<file path="config.mk">
export PLATFORM = ihp-sg13g2
export DESIGN_NAME = player_motion_ctrl
export DESIGN_NICKNAME = d
export VERILOG_FILES = /design/src/rtl/player_motion_ctrl.sv
export SDC_FILE = /design/constraint.sdc
export NUM_CORES = 1
export LEC_CHECK = 0
export BUFFER_PORTS_ARGS = -buffer_cell sg13g2_buf_4
export CAP_MARGIN = 5
export CORE_MARGIN = 22
export CORE_UTILIZATION = 51
export CTS_BUF_LIST = sg13g2_buf_2
export CTS_CLUSTER_DIAMETER = 150
export CTS_CLUSTER_SIZE = 4
export DETAILED_ROUTE_END_ITERATION = 10
export HOLD_SLACK_MARGIN = 0.1
export MAX_ROUTING_LAYER = Metal4
export PLACE_DENSITY = 0.79
export SYNTH_ARGS = -nofsm -noshare
export SYNTH_HDL_FRONTEND = slang
export SYNTH_SLANG_ARGS = --single-unit
</file>
<file path="constraint.sdc">
create_clock -name clk -period 1.1 [get_ports clk]
set_input_delay 0.055 -clock clk [delete_from_list [all_inputs] [get_ports clk]]
set_output_delay 0.055 -clock clk [all_outputs]
set_load 0.02 [all_outputs]
</file>
<file path="src/rtl/player_motion_ctrl.sv">
// player_motion_ctrl: turns "move player P by N tiles" into per-frame sprite
// positions with a hop arc. One player animates at a time; the other stays parked.
module player_motion_ctrl #(
  parameter int BASE_X     = 32,
  parameter int BASE_Y     = 200,
  parameter int LANE_DY    = 20,
  parameter int TILE_W     = 32,
  parameter int NUM_TILES  = 16,
  parameter int HOP_FRAMES = 8,
  parameter int HOP_LIFT   = 2
) (
  input  logic       clk,
  input  logic       rst_n,
  input  logic       frame_tick,
  input  logic       move_req,
  input  logic       move_player,
  input  logic [3:0] move_steps,
  output logic       move_ack,
  output logic       busy,
  output logic       done,
  output logic [9:0] p0_x,
  output logic [9:0] p1_x,
  output logic [9:0] p0_y,
  output logic [9:0] p1_y,
  output logic [3:0] p0_tile,
  output logic [3:0] p1_tile,
  output logic       p0_goal,
  output logic       p1_goal
);

  localparam int         FW        = $clog2(HOP_FRAMES + 1);
  localparam logic [3:0] LAST_TILE = 4'(NUM_TILES - 1);
  localparam logic [9:0] STEP_X    = 10'(TILE_W / HOP_FRAMES);
  localparam logic [9:0] LANE0     = 10'(BASE_Y);
  localparam logic [9:0] LANE1     = 10'(BASE_Y + LANE_DY);
  localparam logic [9:0] HOME_X    = 10'(BASE_X);

  typedef enum logic [1:0] {IDLE, HOP, FIN} state_t;

  state_t        state;
  logic          active;
  logic [FW-1:0] f;
  logic [3:0]    steps_left;

  logic [3:0]    cur_tile;
  logic [9:0]    cur_x;
  logic [9:0]    lane;
  logic [FW-1:0] f_inc;
  logic [FW-1:0] f_dist;
  logic [FW-1:0] arc_min;
  logic [9:0]    arc_y;
  logic [3:0]    land_tile;
  logic [9:0]    land_x;
  logic [3:0]    req_tile;
  logic [3:0]    room;
  logic [3:0]    steps_eff;

  // Active-player view, hop arc for the next frame, and truncated request length
  always_comb begin
    cur_tile  = active ? p1_tile : p0_tile;
    cur_x     = active ? p1_x : p0_x;
    lane      = active ? LANE1 : LANE0;
    f_inc     = f + FW'(1);
    f_dist    = FW'(HOP_FRAMES) - f_inc;
    arc_min   = (f_inc < f_dist) ? f_inc : f_dist;
    arc_y     = lane - 10'(HOP_LIFT) * 10'(arc_min);
    land_tile = cur_tile + 4'd1;
    land_x    = HOME_X + 10'(land_tile) * 10'(TILE_W);
    req_tile  = move_player ? p1_tile : p0_tile;
    room      = LAST_TILE - req_tile;
    steps_eff = (move_steps < room) ? move_steps : room;
  end

  // Move sequencer: accepts requests, advances the hop per frame, pulses done
  always_ff @(posedge clk or negedge rst_n) begin
    if (!rst_n) begin
      state      <= IDLE;
      active     <= 1'b0;
      f          <= '0;
      steps_left <= '0;
      move_ack   <= 1'b0;
      busy       <= 1'b0;
      done       <= 1'b0;
      p0_tile    <= '0;
      p1_tile    <= '0;
      p0_x       <= HOME_X;
      p1_x       <= HOME_X;
      p0_y       <= LANE0;
      p1_y       <= LANE1;
    end else begin
      move_ack <= 1'b0;
      done     <= 1'b0;
      case (state)
        IDLE: begin
          if (move_req) begin
            move_ack   <= 1'b1;
            busy       <= 1'b1;
            active     <= move_player;
            f          <= '0;
            steps_left <= steps_eff;
            state      <= (steps_eff == 4'd0) ? FIN : HOP;
          end
        end
        HOP: begin
          if (frame_tick) begin
            if (f == FW'(HOP_FRAMES - 1)) begin
              // Landing snaps to the exact tile position so per-frame steps never drift
              if (active) begin
                p1_tile <= land_tile;
                p1_x    <= land_x;
                p1_y    <= lane;
              end else begin
                p0_tile <= land_tile;
                p0_x    <= land_x;
                p0_y    <= lane;
              end
              f          <= '0;
              steps_left <= steps_left - 4'd1;
              if (steps_left == 4'd1) state <= FIN;
            end else begin
              f <= f_inc;
              if (active) begin
                p1_x <= cur_x + STEP_X;
                p1_y <= arc_y;
              end else begin
                p0_x <= cur_x + STEP_X;
                p0_y <= arc_y;
              end
            end
          end
        end
        FIN: begin
          done  <= 1'b1;
          busy  <= 1'b0;
          state <= IDLE;
        end
        default: state <= IDLE;
      endcase
    end
  end

  assign p0_goal = (p0_tile == LAST_TILE);
  assign p1_goal = (p1_tile == LAST_TILE);

endmodule
</file>
== Word level (Yosys, flattened, before mapping) ==
Index checks and enable logic that the tools add are counted.

* Divide/modulo/power cells: 0
* Equal/unequal tests: 10
* Multiply operators: 0
* Multiplexer cells: 37
* Bitwise logic cells: 1
* Reduce and logical (&&, ||, !) cells: 13
* $add $sub $neg: 8
* Shifts and indexed selects: 0
* Magnitude comparators: 2

{| class="wikitable"
|+ Operators with widths
! cell !! number
|-
| $mux W10 || 13
|-
| $mux W4 || 10
|-
| $pmux W4 S2 || 2
|-
| $reduce_and A4 Y1 || 4
|-
| $add A10 B3 Y10 const B || 1
|-
| $add A6 B9 Y10 const A || 1
|-
| $mux W2 || 5
|-
| $reduce_and A3 Y1 || 3
|-
| $sub A8 B5 Y9 || 1
|-
| $add A4 B1 Y4 const B || 2
|-
| $eq A4 B4 Y1 const B || 2
|-
| $lt A4 B4 Y1 || 2
|-
| $ne A2 B2 Y1 const B || 4
|-
| $sub A4 B4 Y4 const A || 2
|-
| $mux W5 || 1
|-
| $eq A4 B1 Y1 const B || 1
|-
| $eq A4 B3 Y1 const B || 1
|-
| $logic_not A4 Y1 || 1
|-
| $mux W1 || 4
|-
| $pmux W2 S2 || 1
|-
| $reduce_and A2 Y1 || 2
|-
| $reduce_bool A2 Y1 || 2
|-
| $sub A4 B1 Y4 const B || 1
|-
| $eq A2 B1 Y1 const B || 1
|-
| 4 further kinds || 4
|}

* RAM bits: 0
* Bits in registers: 62
* Output and inout port bits: 53
* Memories: 0
* Latch bits: 0
* Bits in read-only memories: 0

== Depth between registers and ports, before layout ==
Gate-level depths: netlist of run 1.

* Depth in word-level cells: 8
* Mapped depth: 8
* Depth with buffers taken out: 6

== Least setup slack after synthesis of run 1 ==
No wires, ideal clock.

* Path type: reg2reg
* Start: reg p0_x[2]
* End: reg p1_x[9]
* Slack: -0.009 ns
* Setup time: 0.122 ns
* Buffers on the path: 0
* Period minus slack after synthesis: 1.109 ns
* Data arrival time: 0.987 ns
* Data required time: 0.978 ns
* Cell stages (with the launch flop): 7
* Cell sequence: dfrbpq_1 > nand3_1 > mux2_1 > nor3_2 > and4_1 > nor4_2 > mux2_1

* Word-level cells in the longest chain between the ends: 4

{| class="wikitable"
|+ Ends and longest elaborated chain
! item !! line !! RTL
|-
| from (decl) || 21 || <nowiki>output logic [9:0] p0_x,</nowiki>
|-
| from (signal assigned) || 114 || <nowiki>p0_x <= land_x;</nowiki>
|-
| from (signal assigned) || 126 || <nowiki>p0_x <= cur_x + STEP_X;</nowiki>
|-
| $mux W10 || 61 || <nowiki>cur_x = active ? p1_x : p0_x;</nowiki>
|-
| $add A10 B3 Y10 || 123 || <nowiki>p1_x <= cur_x + STEP_X;</nowiki>
|-
| $mux W10 || 122 || <nowiki>if (active) begin</nowiki>
|-
| $mux W10 || 106 || <nowiki>if (f == FW'(HOP_FRAMES - 1)) begin</nowiki>
|-
| to (signal assigned) || 110 || <nowiki>p1_x <= land_x;</nowiki>
|-
| to (signal assigned) || 123 ||
|-
| to (decl) || 22 || <nowiki>output logic [9:0] p1_x,</nowiki>
|}

Every way passes these cells. The select of a mux whose other input is x is not followed.
A chain may end at the register's enable or synchronous reset.

== Worst setup path in the final report of run 1 ==
* Start: reg active
* End: reg p1_x[9]

* Word-level cells in the longest chain between the ends: 5

{| class="wikitable"
|+ Ends and longest elaborated chain
! item !! line !! RTL
|-
| from (decl) || 41 || <nowiki>logic active;</nowiki>
|-
| from (signal assigned) || 98 || <nowiki>active <= move_player;</nowiki>
|-
| $mux W4 || 60 || <nowiki>cur_tile = active ? p1_tile : p0_tile;</nowiki>
|-
| $add A4 B1 Y4 || 67 || <nowiki>land_tile = cur_tile + 4'd1;</nowiki>
|-
| $add A6 B9 Y10 || 68 || <nowiki>land_x = HOME_X + 10'(land_tile) * 10'(TILE_W);</nowiki>
|-
| $mux W10 || 108 || <nowiki>if (active) begin</nowiki>
|-
| $mux W10 || 106 ||
|}

Parallel ways exist; a longest one is shown, timed or not. The select of a mux whose other input is x is not followed.

==> impl_metrics.json, run 1 <==
{
  "run_status": "complete, but fails checks",
  "violations": "setup timing",
  "final.setup.tns_ps": -1430,
  "maxSlewViolCount": 0,
  "yosysMostFrequentCell": "dfrbpq_1",
  "finalHoldViolations": 0,
  "min_period_ps": 1300,
  "reg2reg_depth": 8,
  "ios": 62,
  "cts_sinks": 54,
  "worst_pin_slew_ps": 200,
  "htreeDepth": 3,
  "r2r-start": "active",
  "maxCapViolations": 0,
  "n_antenna_cell": 0,
  "first_pass_iters": 4,
  "wirelength_mm": 11.7,
  "gp_congestion": 0.630,
  "syn_inst": 315,
  "taps": 0,
  "start_kind": "flip-flop",
  "cts_buffers": 9,
  "power_density_nw_per_um2": 1040,
  "ys.flop_type": "dfrbpq_1",
  "holdPathStages": 4,
  "leakage_nw": 222,
  "clock_skew_ps": 20.0,
  "drc": 0,
  "min_to": "steps_left[1]",
  "synth_seq_cells": 54,
  "gr-total-overflow": 0,
  "syn_to_final_growth_pct": 37.8,
  "worstSetupPathType": "reg2reg",
  "viasPerCell": 5.80,
  "final_cell_count_no_fill": 479,
  "grt_pass1_wl_mm": 17.6,
  "cts_root_buf": "buf_2",
  "die_w_um": 145,
  "peakVddDrop_uv": 12600,
  "arrival_ps": 1450,
  "yosys.area.top_type": "dfrbpq_1",
  "utilization_pct": 72.6,
  "ant_nets": 0,
  "tritoncts": "built",
  "track_usage_pct": 10.0,
  "die-area_um2": 21100,
  "drive_gt1_share_pct": 28.2,
  "path_clk_slew_ps": 90,
  "wire_per_inst_um": 24.5,
  "setup_slack_ps": -203,
  "fmax_mhz": 768,
  "crit_fanout": 5,
  "hold_path_class": "in2reg",
  "fp-row-count": 26,
  "yosysWarnings": 1,
  "grt_pass1_vias": 2724,
  "ys_top_cells_by_area": "dfrbpq_1 51%, o21ai_1 6.8%, mux2_1 5.2%, nand2_1 4.3%, nor2_1 3.1%",
  "synthDistinctLibCells": 34,
  "netlist_top_cells_count": "54 x dfrbpq_1, 39 x o21ai_1, 31 x nand2_1",
  "hold_path_startpoint": "move_player",
  "synth_seq_area_share_pct": 50.7,
  "drt_iter0_markers": 236,
  "die_h_um": 145,
  "end_kind": "flip-flop",
  "avgSynthCellArea_um2": 16.6,
  "nets": 483,
  "rsz0062_at_grt": "yes",
  "regArea_um2": 2660,
  "grt_max_degree": 9,
  "multiInputGateArea_um2": 2380,
  "num_vias": 2777,
  "num-fill-cells": 463,
  "portBuffers": 53,
  "p_total_mw": 7.46,
  "clock_latency_ps": 280,
  "synth.cell_area_um2": 5220,
  "synth_top_area_share_pct": 50.7,
  "clock_path_buffers": 2,
  "r2r_slack_ps": -200,
  "final-setup-viol-count": 13,
  "min_period_over_period_pct": 118,
  "hpwl_mm": 8.74,
  "coreArea_um2": 9910,
  "dp.cells": 425,
  "maxSlewHeadroom_pct": 92.0,
  "antenna_found_initial": 0,
  "r2r_end": "p1_x[9]",
  "worstPathRequired_ps": 1250,
  "drv_fanout": 0,
  "start_util_pct": 52.7
}
[kinds of logic after synthesis]
group                  after synthesis  share of synthesized area [%]
flip-flops                          54                           50.7
AO/OA/AOI/OAI                       69                           13.0
XOR/XNOR                            15                           4.17
other                                2                          0.278
multiplexers                        16                           5.60
AND/OR/NAND/NOR                    121                           20.6
buffers and inverters               38                           5.60
[power by group]
group          internal, mW  switching (mW)  total (mW)
Sequential             3.42           0.276        3.69
Combinational          1.48            1.59        3.08
Clock                 0.255           0.430       0.685
[registers in the layout, indices dropped and copies added, names as in the netlist, 2 cells and up]
register	cells
steps_left	4
f	4
p0_x	10
p0_tile	4
p0_y	6
p1_y	6
p1_x	10
p1_tile	4
state	2
[stage by stage]
step | setup WS, ps | cell area, um2 | hold slack [ps]
floorplan | 15.2 | 5270 | 152
global placement | 25.5 | 6410 | 240
detailed placement | -78.1 | 6410 | 240
CTS | -67.0 | 6770 | 107
global route | -249 | 7190 | 146
finish | -203 | 7190 | 154
[routing by layer]
layer   vias to the layer above  global-route usage [%]  wire length, um
Metal5                        -                       -                0
Metal4                        0                       0              564
Metal2                     1252                    18.7             6150
Metal1                     1423                       -                -
Metal3                      102                    11.1             5020
[layout make-up]
cell class / instances / area share (%)
Multi-Input combinational cell: 221 / 33.1
Clock inverter: 2 / 0.151
Clock buffer: 14 / 1.77
Tie cell: 8 / 0.807
Sequential cell: 54 / 36.9
Inverter: 20 / 1.54
Timing Repair Buffer: 160 / 25.7
[worst max-delay path by stage]
| stage | from | endpoint | slack [ps] |
|---|---|---|---|
| finish | active | p1_x[9] | -200 |
| global route | active | p1_x[9] | -250 |
| CTS | active | p1_x[9] | -70 |
| detailed placement | active | p1_x[9] | -80 |
| global placement | active | p1_x[5] | 30 |
| floorplan | f[0] | steps_left[1] | 20 |
[critical path: stages, from the launching register on]
cell	delay [ps]
dfrbpq_2	230
buf_8	80
buf_1	80
buf_1	80
mux2_1	190
and2_1	100
and4_1	100
nor4_2	180
mux2_1	130
[layout by cell type (no fill, tap or decap), drive strengths merged, types with 3 or more instances in the layout]
| master | instances |
|---|---|
| buf | 166 |
| dfrbpq | 54 |
| o21ai | 39 |
| nand2 | 31 |
| nor2 | 25 |
| inv | 22 |
| mux2 | 16 |
| nand3 | 14 |
| a21oi | 14 |
| nor2b | 10 |
| nor3 | 10 |
| xor2 | 8 |
| dlygate4sd3 | 8 |
| a21o | 8 |
| xnor2 | 7 |
| or2 | 6 |
| tielo | 6 |
| and2 | 6 |
| a22oi | 5 |
| nand2b | 5 |
| nor4 | 5 |
| or3 | 3 |
| a221oi | 3 |
[what timing repair did]
action / CTS / global route
setup buffers: 7 / 24
pin swaps: 12 / 41
hold endpoints to repair: 10 / 1
gates resized for setup: 16 / 41
setup endpoints to repair: 24 / 47
hold buffers: 7 / 1
Note: power is estimated with default switching activity, not from simulation.
==> inputs of run 2 (changes only) <==
--- a/config.mk
+++ b/config.mk
@@ -15,7 +15,7 @@
 export DETAILED_ROUTE_END_ITERATION = 10
 export HOLD_SLACK_MARGIN = 0.1
 export MAX_ROUTING_LAYER = Metal4
-export PLACE_DENSITY = 0.79
+export PLACE_DENSITY_LB_ADDON = 0.12
 export SYNTH_ARGS = -nofsm -noshare
 export SYNTH_HDL_FRONTEND = slang
 export SYNTH_SLANG_ARGS = --single-unit
==> run 2 against run 1 <==
Net effect:
- the flow still finishes with violations (setup timing)
- clock power down 2%
- global-route usage is 0.16 points lower
- critical path type unchanged
- highest routed layer unchanged
- routed wire length is 4.6% lower
- worst hold slack improved by 24 ps
- critical path depth is 1 lower
- design area down 3.4%
- sequential power about the same
- non-clock buffer count decreased by 24
- clock-buffer cell count did not move
==> impl_metrics.json, run 2 (synthesis results as in run 1) <==
{
  "cts_sinks": 54,
  "final-setup-viol-count": 10,
  "portBuffers": 53,
  "clock_latency_ps": 270,
  "worstPathRequired_ps": 1240,
  "antenna_found_initial": 0,
  "wire_per_inst_um": 24.6,
  "gr-total-overflow": 0,
  "post-place-ws_ps": -78.5,
  "slowest_stage": "dfrbpq_2",
  "drc": 0,
  "peakVddDrop_uv": 7660,
  "worstSetupPathType": "reg2reg",
  "wirelength_mm": 11.2,
  "num_vias": 2579,
  "violations": "setup timing",
  "grt_pass1_wl_mm": 17.1,
  "drt_iter0_markers": 141,
  "die_h_um": 145,
  "mostFrequentLayoutCell": "buf_4",
  "start_kind": "flip-flop",
  "layout_common_cells": "56 x buf_4, 47 x dfrbpq_1, 47 x buf_1",
  "viasPerCell": 5.67,
  "largest_registers": "p0_x: 10 flops, p1_x: 10 flops",
  "grt_max_degree": 9,
  "drive_gt1_share_pct": 26.6,
  "clock_path_buffers": 2,
  "cp_cell_sequence": "buf_2, o21ai_1, buf_2, xor2_1, o21ai_1, nand2_1, o21ai_1",
  "final_area_um2": 6950,
  "finalHoldViolations": 0,
  "power_density_nw_per_um2": 1060,
  "hpwl_mm": 8.68,
  "tritoncts": "built",
  "worst_pin_slew_ps": 230,
  "maxSlewHeadroom_pct": 90.8,
  "cts_buffers": 9,
  "path_common_cell": "o21ai_1",
  "crit_family": "compound AO/OA/AOI/OAI gates",
  "fmax_mhz": 852,
  "fp-row-count": 26,
  "min_period_over_period_pct": 107,
  "hold_path_class": "in2reg",
  "drv_fanout": 0,
  "max_stage_delay_ps": 250,
  "nets": 459,
  "arrival_ps": 1310,
  "first_pass_iters": 4,
  "track_usage_pct": 9.89,
  "maxCapViolations": 0,
  "utilization_pct": 70.1,
  "ant_nets": 0,
  "maxSlewViolCount": 0,
  "syn_to_final_growth_pct": 33.1,
  "htreeDepth": 3,
  "run_status": "complete, but fails checks",
  "rsz0062_at_grt": "yes",
  "min_period_ps": 1170,
  "start_util_pct": 52.7,
  "gp_congestion": 0.646,
  "place_area_um2": 6500,
  "die-area_um2": 21100,
  "ios": 62,
  "crit_fanout": 8,
  "grt_pass1_vias": 2587,
  "path_clk_slew_ps": 80,
  "die_w_um": 145,
  "n_antenna_cell": 0,
  "setup_slack_ps": -74.0,
  "taps": 0,
  "clock_skew_ps": 16.2,
  "path_buf_inv": 2,
  "leakage_nw": 231,
  "coreArea_um2": 9910,
  "cts_root_buf": "buf_2",
  "end_kind": "flip-flop"
}
run 2: changes by cell type in the layout (fill, tap and decap cells not counted), sizes merged:
cell  delta
buf     -24
run 2: worst register-to-register path: cells and delay by family, from the launching register on:
kind,cells,stage delay (ps)
buffers and inverters,2,250
AOI/OAI and AO/OA,3,390
DFF,1,250
and+or+nand+nor,1,80
xor gates and xnor gates,1,80
run 2: per-stage QoR:
step           power [mW]  cells  hold slack, ps  TNS [ps]
3_5_place_dp         6.51    425             269      -470
6_report             7.35    455             178      -477
3_3_place_gp         6.42    425             269         0
4_1_cts              7.18    449             161      -257
2_1_floorplan        5.23    321             152         0
5_1_grt              7.72    455             178     -1130
run 2: worst paths after layout:
path / startpoint / endpoint / slack, ps / cells after the start
max in group asynchronous: rst_n / p0_x[8] / 400 / 4
min in group asynchronous: rst_n / f[2] / 360 / 2
worst min register to register: p1_y[5] / p1_y[5] / 290 / 1
worst max-delay path: active / p0_x[5] / -70 / 7
worst min-delay path: move_player / steps_left[1] / 180 / 4
worst max register to register: active / p0_x[5] / -70 / 7
run 2: area by class of cell:
type	count	area (um2)
clock buffer	14	127
inverter	20	109
fill	490	2960
tie	8	58.1
timing repair buffer	136	1670
sequential	54	2660
clock inverter	2	10.9
multi-input combinational	221	2310
run 2: report_power, final:
part | total (mW) | switching [mW] | internal (mW)
Sequential | 3.69 | 0.270 | 3.42
Combinational | 2.99 | 1.52 | 1.47
Clock | 0.674 | 0.419 | 0.254
Total | 7.35 | 2.21 | 5.14
run 2: layer usage:
layer | wire length [um] | GRT usage (%) | part of all wire (%)
Metal5 | 0 | - | 0
Metal4 | 414 | 0.0654 | 3.7
Metal3 | 4360 | 10.0 | 39
Metal2 | 6420 | 19.5 | 57
run 2: timing repair:
item,4_1_cts,5_1_grt
endpoints found under the hold margin,10,0
setup buffers,0,6
hold buffers,8,0
cloned,0,0
pin swaps,1,15
setup endpoints to repair,17,33
gates resized for setup,4,28
==> inputs of run 3 (changes only) <==
--- a/config.mk
+++ b/config.mk
@@ -6,7 +6,6 @@
 export NUM_CORES = 1
 export LEC_CHECK = 0
 export BUFFER_PORTS_ARGS = -buffer_cell sg13g2_buf_4
-export CAP_MARGIN = 5
 export CORE_MARGIN = 22
 export CORE_UTILIZATION = 51
 export CTS_BUF_LIST = sg13g2_buf_2
@@ -16,6 +15,7 @@
 export HOLD_SLACK_MARGIN = 0.1
 export MAX_ROUTING_LAYER = Metal4
 export PLACE_DENSITY_LB_ADDON = 0.12
+export REMOVE_ABC_BUFFERS = 1
 export SYNTH_ARGS = -nofsm -noshare
 export SYNTH_HDL_FRONTEND = slang
 export SYNTH_SLANG_ARGS = --single-unit
==> run 3 against run 2 <==
Net effect:
- the run still ends with setup timing unresolved
- via count rose by 2.9%
- first-iteration DRC count increased by 3.5%
- clock skew rose by 2.0 ps
- sequential cell count unchanged
- critical path depth unchanged
- fmax hardly changed
- critical path type unchanged
- critical endpoint is now p0_x[8]
- largest cell class unchanged
==> impl_metrics.json, run 3 (synthesis results as in run 1) <==
{
  "run_status": "complete, but fails checks",
  "violations": "setup timing",
  "post-place-ws_ps": -130,
  "maxSlewHeadroom_pct": 89.0,
  "ios": 62,
  "taps": 0,
  "end_kind": "flip-flop",
  "rsz0062_at_grt": "yes",
  "dp.cells": 430,
  "worstPathRequired_ps": 1240,
  "final-setup-viol-count": 13,
  "maxSlewViolCount": 0,
  "portBuffers": 53,
  "arrival_ps": 1320,
  "power_density_nw_per_um2": 1020,
  "worstSetupStartpoint": "active",
  "die-area_um2": 21100,
  "fmax_mhz": 853,
  "num_vias": 2654,
  "cts_root_buf": "buf_2",
  "hpwl_mm": 8.63,
  "min_period_ps": 1170,
  "antenna_found_initial": 0,
  "p_sw_share_pct": 30.4,
  "die_h_um": 145,
  "clock_path_buffers": 2,
  "path_clk_slew_ps": 80,
  "largest_registers": "p0_x: 10 flops, p1_x: 10 flops",
  "coreArea_um2": 9910,
  "ant_nets": 0,
  "viasPerCell": 5.76,
  "drive_gt1_share_pct": 25.8,
  "seqPwrFrac_pct": 51.0,
  "final_cell_count_no_fill": 461,
  "num-fill-cells": 468,
  "grt_pass1_wl_mm": 17.0,
  "grt_pass1_vias": 2715,
  "leakage_nw": 229,
  "fin_hold_ws_ps": 196,
  "p_comb_share_pct": 41.2,
  "peakVddDrop_uv": 12100,
  "hold_path_startpoint": "move_player",
  "drt_iter0_markers": 146,
  "start_kind": "flip-flop",
  "worst_pin_slew_ps": 275,
  "min_period_over_period_pct": 107,
  "utilization_pct": 71.2,
  "multiInputGateArea_um2": 2350,
  "globalRoutemetal3Util_pct": 11.0,
  "wire_per_inst_um": 24.4,
  "maxCapViolations": 0,
  "setup_slack_ps": -72.8,
  "p_switching_mw": 2.19,
  "clock_latency_ps": 270,
  "regArea_um2": 2650,
  "hold_path_class": "in2reg",
  "finalHoldViolations": 0,
  "gr-total-overflow": 0,
  "fp-row-count": 26,
  "worstSetupPathType": "reg2reg",
  "die_w_um": 145,
  "htreeDepth": 3,
  "grt_max_degree": 9,
  "layout_common_cells": "58 x buf_1, 53 x buf_4, 51 x dfrbpq_1",
  "n_antenna_cell": 0,
  "power.internal_mw": 5.01,
  "track_usage_pct": 9.78,
  "start_util_pct": 52.7,
  "cts_buffers": 9,
  "metal2_usage_pct": 17.8,
  "r2r-start": "active",
  "grt.busiest_layer": "Metal2",
  "drc": 0,
  "tritoncts": "built",
  "wirelength_mm": 11.2,
  "crit_fanout": 8,
  "use_metal4_pct": 0.131,
  "clock_skew_ps": 18.3,
  "cts_sinks": 54,
  "drv_fanout": 0,
  "syn_to_final_growth_pct": 35.2,
  "gp_congestion": 0.640,
  "nets": 470,
  "clock_power_share_pct": 7.9,
  "first_pass_iters": 4,
  "mostFrequentLayoutCell": "buf_1"
}
## run 3: cell count changes in the layout (fill, tap and decap cells not counted), sizes merged
| cell | previous run | this run |
|---|---|---|
| buf | 142 | 149 |
| dlygate4sd3 | 8 | 7 |
## run 3: per-layer routing
metal | wire length [um] | vias up
Metal4 | 265 | 0
Metal1 | - | 1397
Metal5 | 0 | -
Metal3 | 4850 | 40
Metal2 | 6130 | 1217
## run 3: what timing repair did
action	CTS	global route
hold buffers	7	0
hold endpoints to repair	13	0
pin swaps	13	28
setup buffers	6	7
resized for setup	17	27
setup endpoints to repair	28	43
## run 3: metrics by stage
step                TNS, ps  power (mW)  area, um2
global route          -2250        7.57       7050
global placement      -3.85        6.31       6490
detailed placement     -987        6.38       6500
floorplan             -2760        5.10       5080
finish                 -472        7.20       7050
CTS                    -183        7.01       6810
## run 3: critical path, stage by stage (launching register included)
cell      delay (ps)
dfrbpq_2         240
buf_2             90
o21ai_1          170
buf_1            150
nor4_2            50
xnor2_1          100
o21ai_1          130
mux2_1           120
## run 3: cell type report
class | count | share of cell area (%)
clock buffer | 9 | 1.16
clock inverter | 2 | 0.154
inverter | 20 | 1.57
multi-input combinational | 221 | 33.3
sequential | 54 | 37.6
tie | 8 | 0.823
timing repair buffer | 147 | 25.4
## run 3: worst paths after layout
path,to,slack [ps],cells after the start
setup / recovery,p0_x[8],-70,7
hold / removal,active,200,4
setup reg to reg,p0_x[8],-70,7
hold reg to reg,p1_x[0],290,1
max in group asynchronous,p0_x[3],300,4
min in group asynchronous,f[2],390,2
## run 3: power by group through the flow
| stage | combinational [mW] | sequential, mW | clock, mW |
|---|---|---|---|
| global placement | 2.59 | 3.71 | 0 |
| floorplan | 1.15 | 3.95 | 0 |
| global route | 3.22 | 3.71 | 0.646 |
| CTS | 2.76 | 3.66 | 0.583 |
| finish | 2.97 | 3.67 | 0.565 |
| detailed placement | 2.66 | 3.72 | 0 |
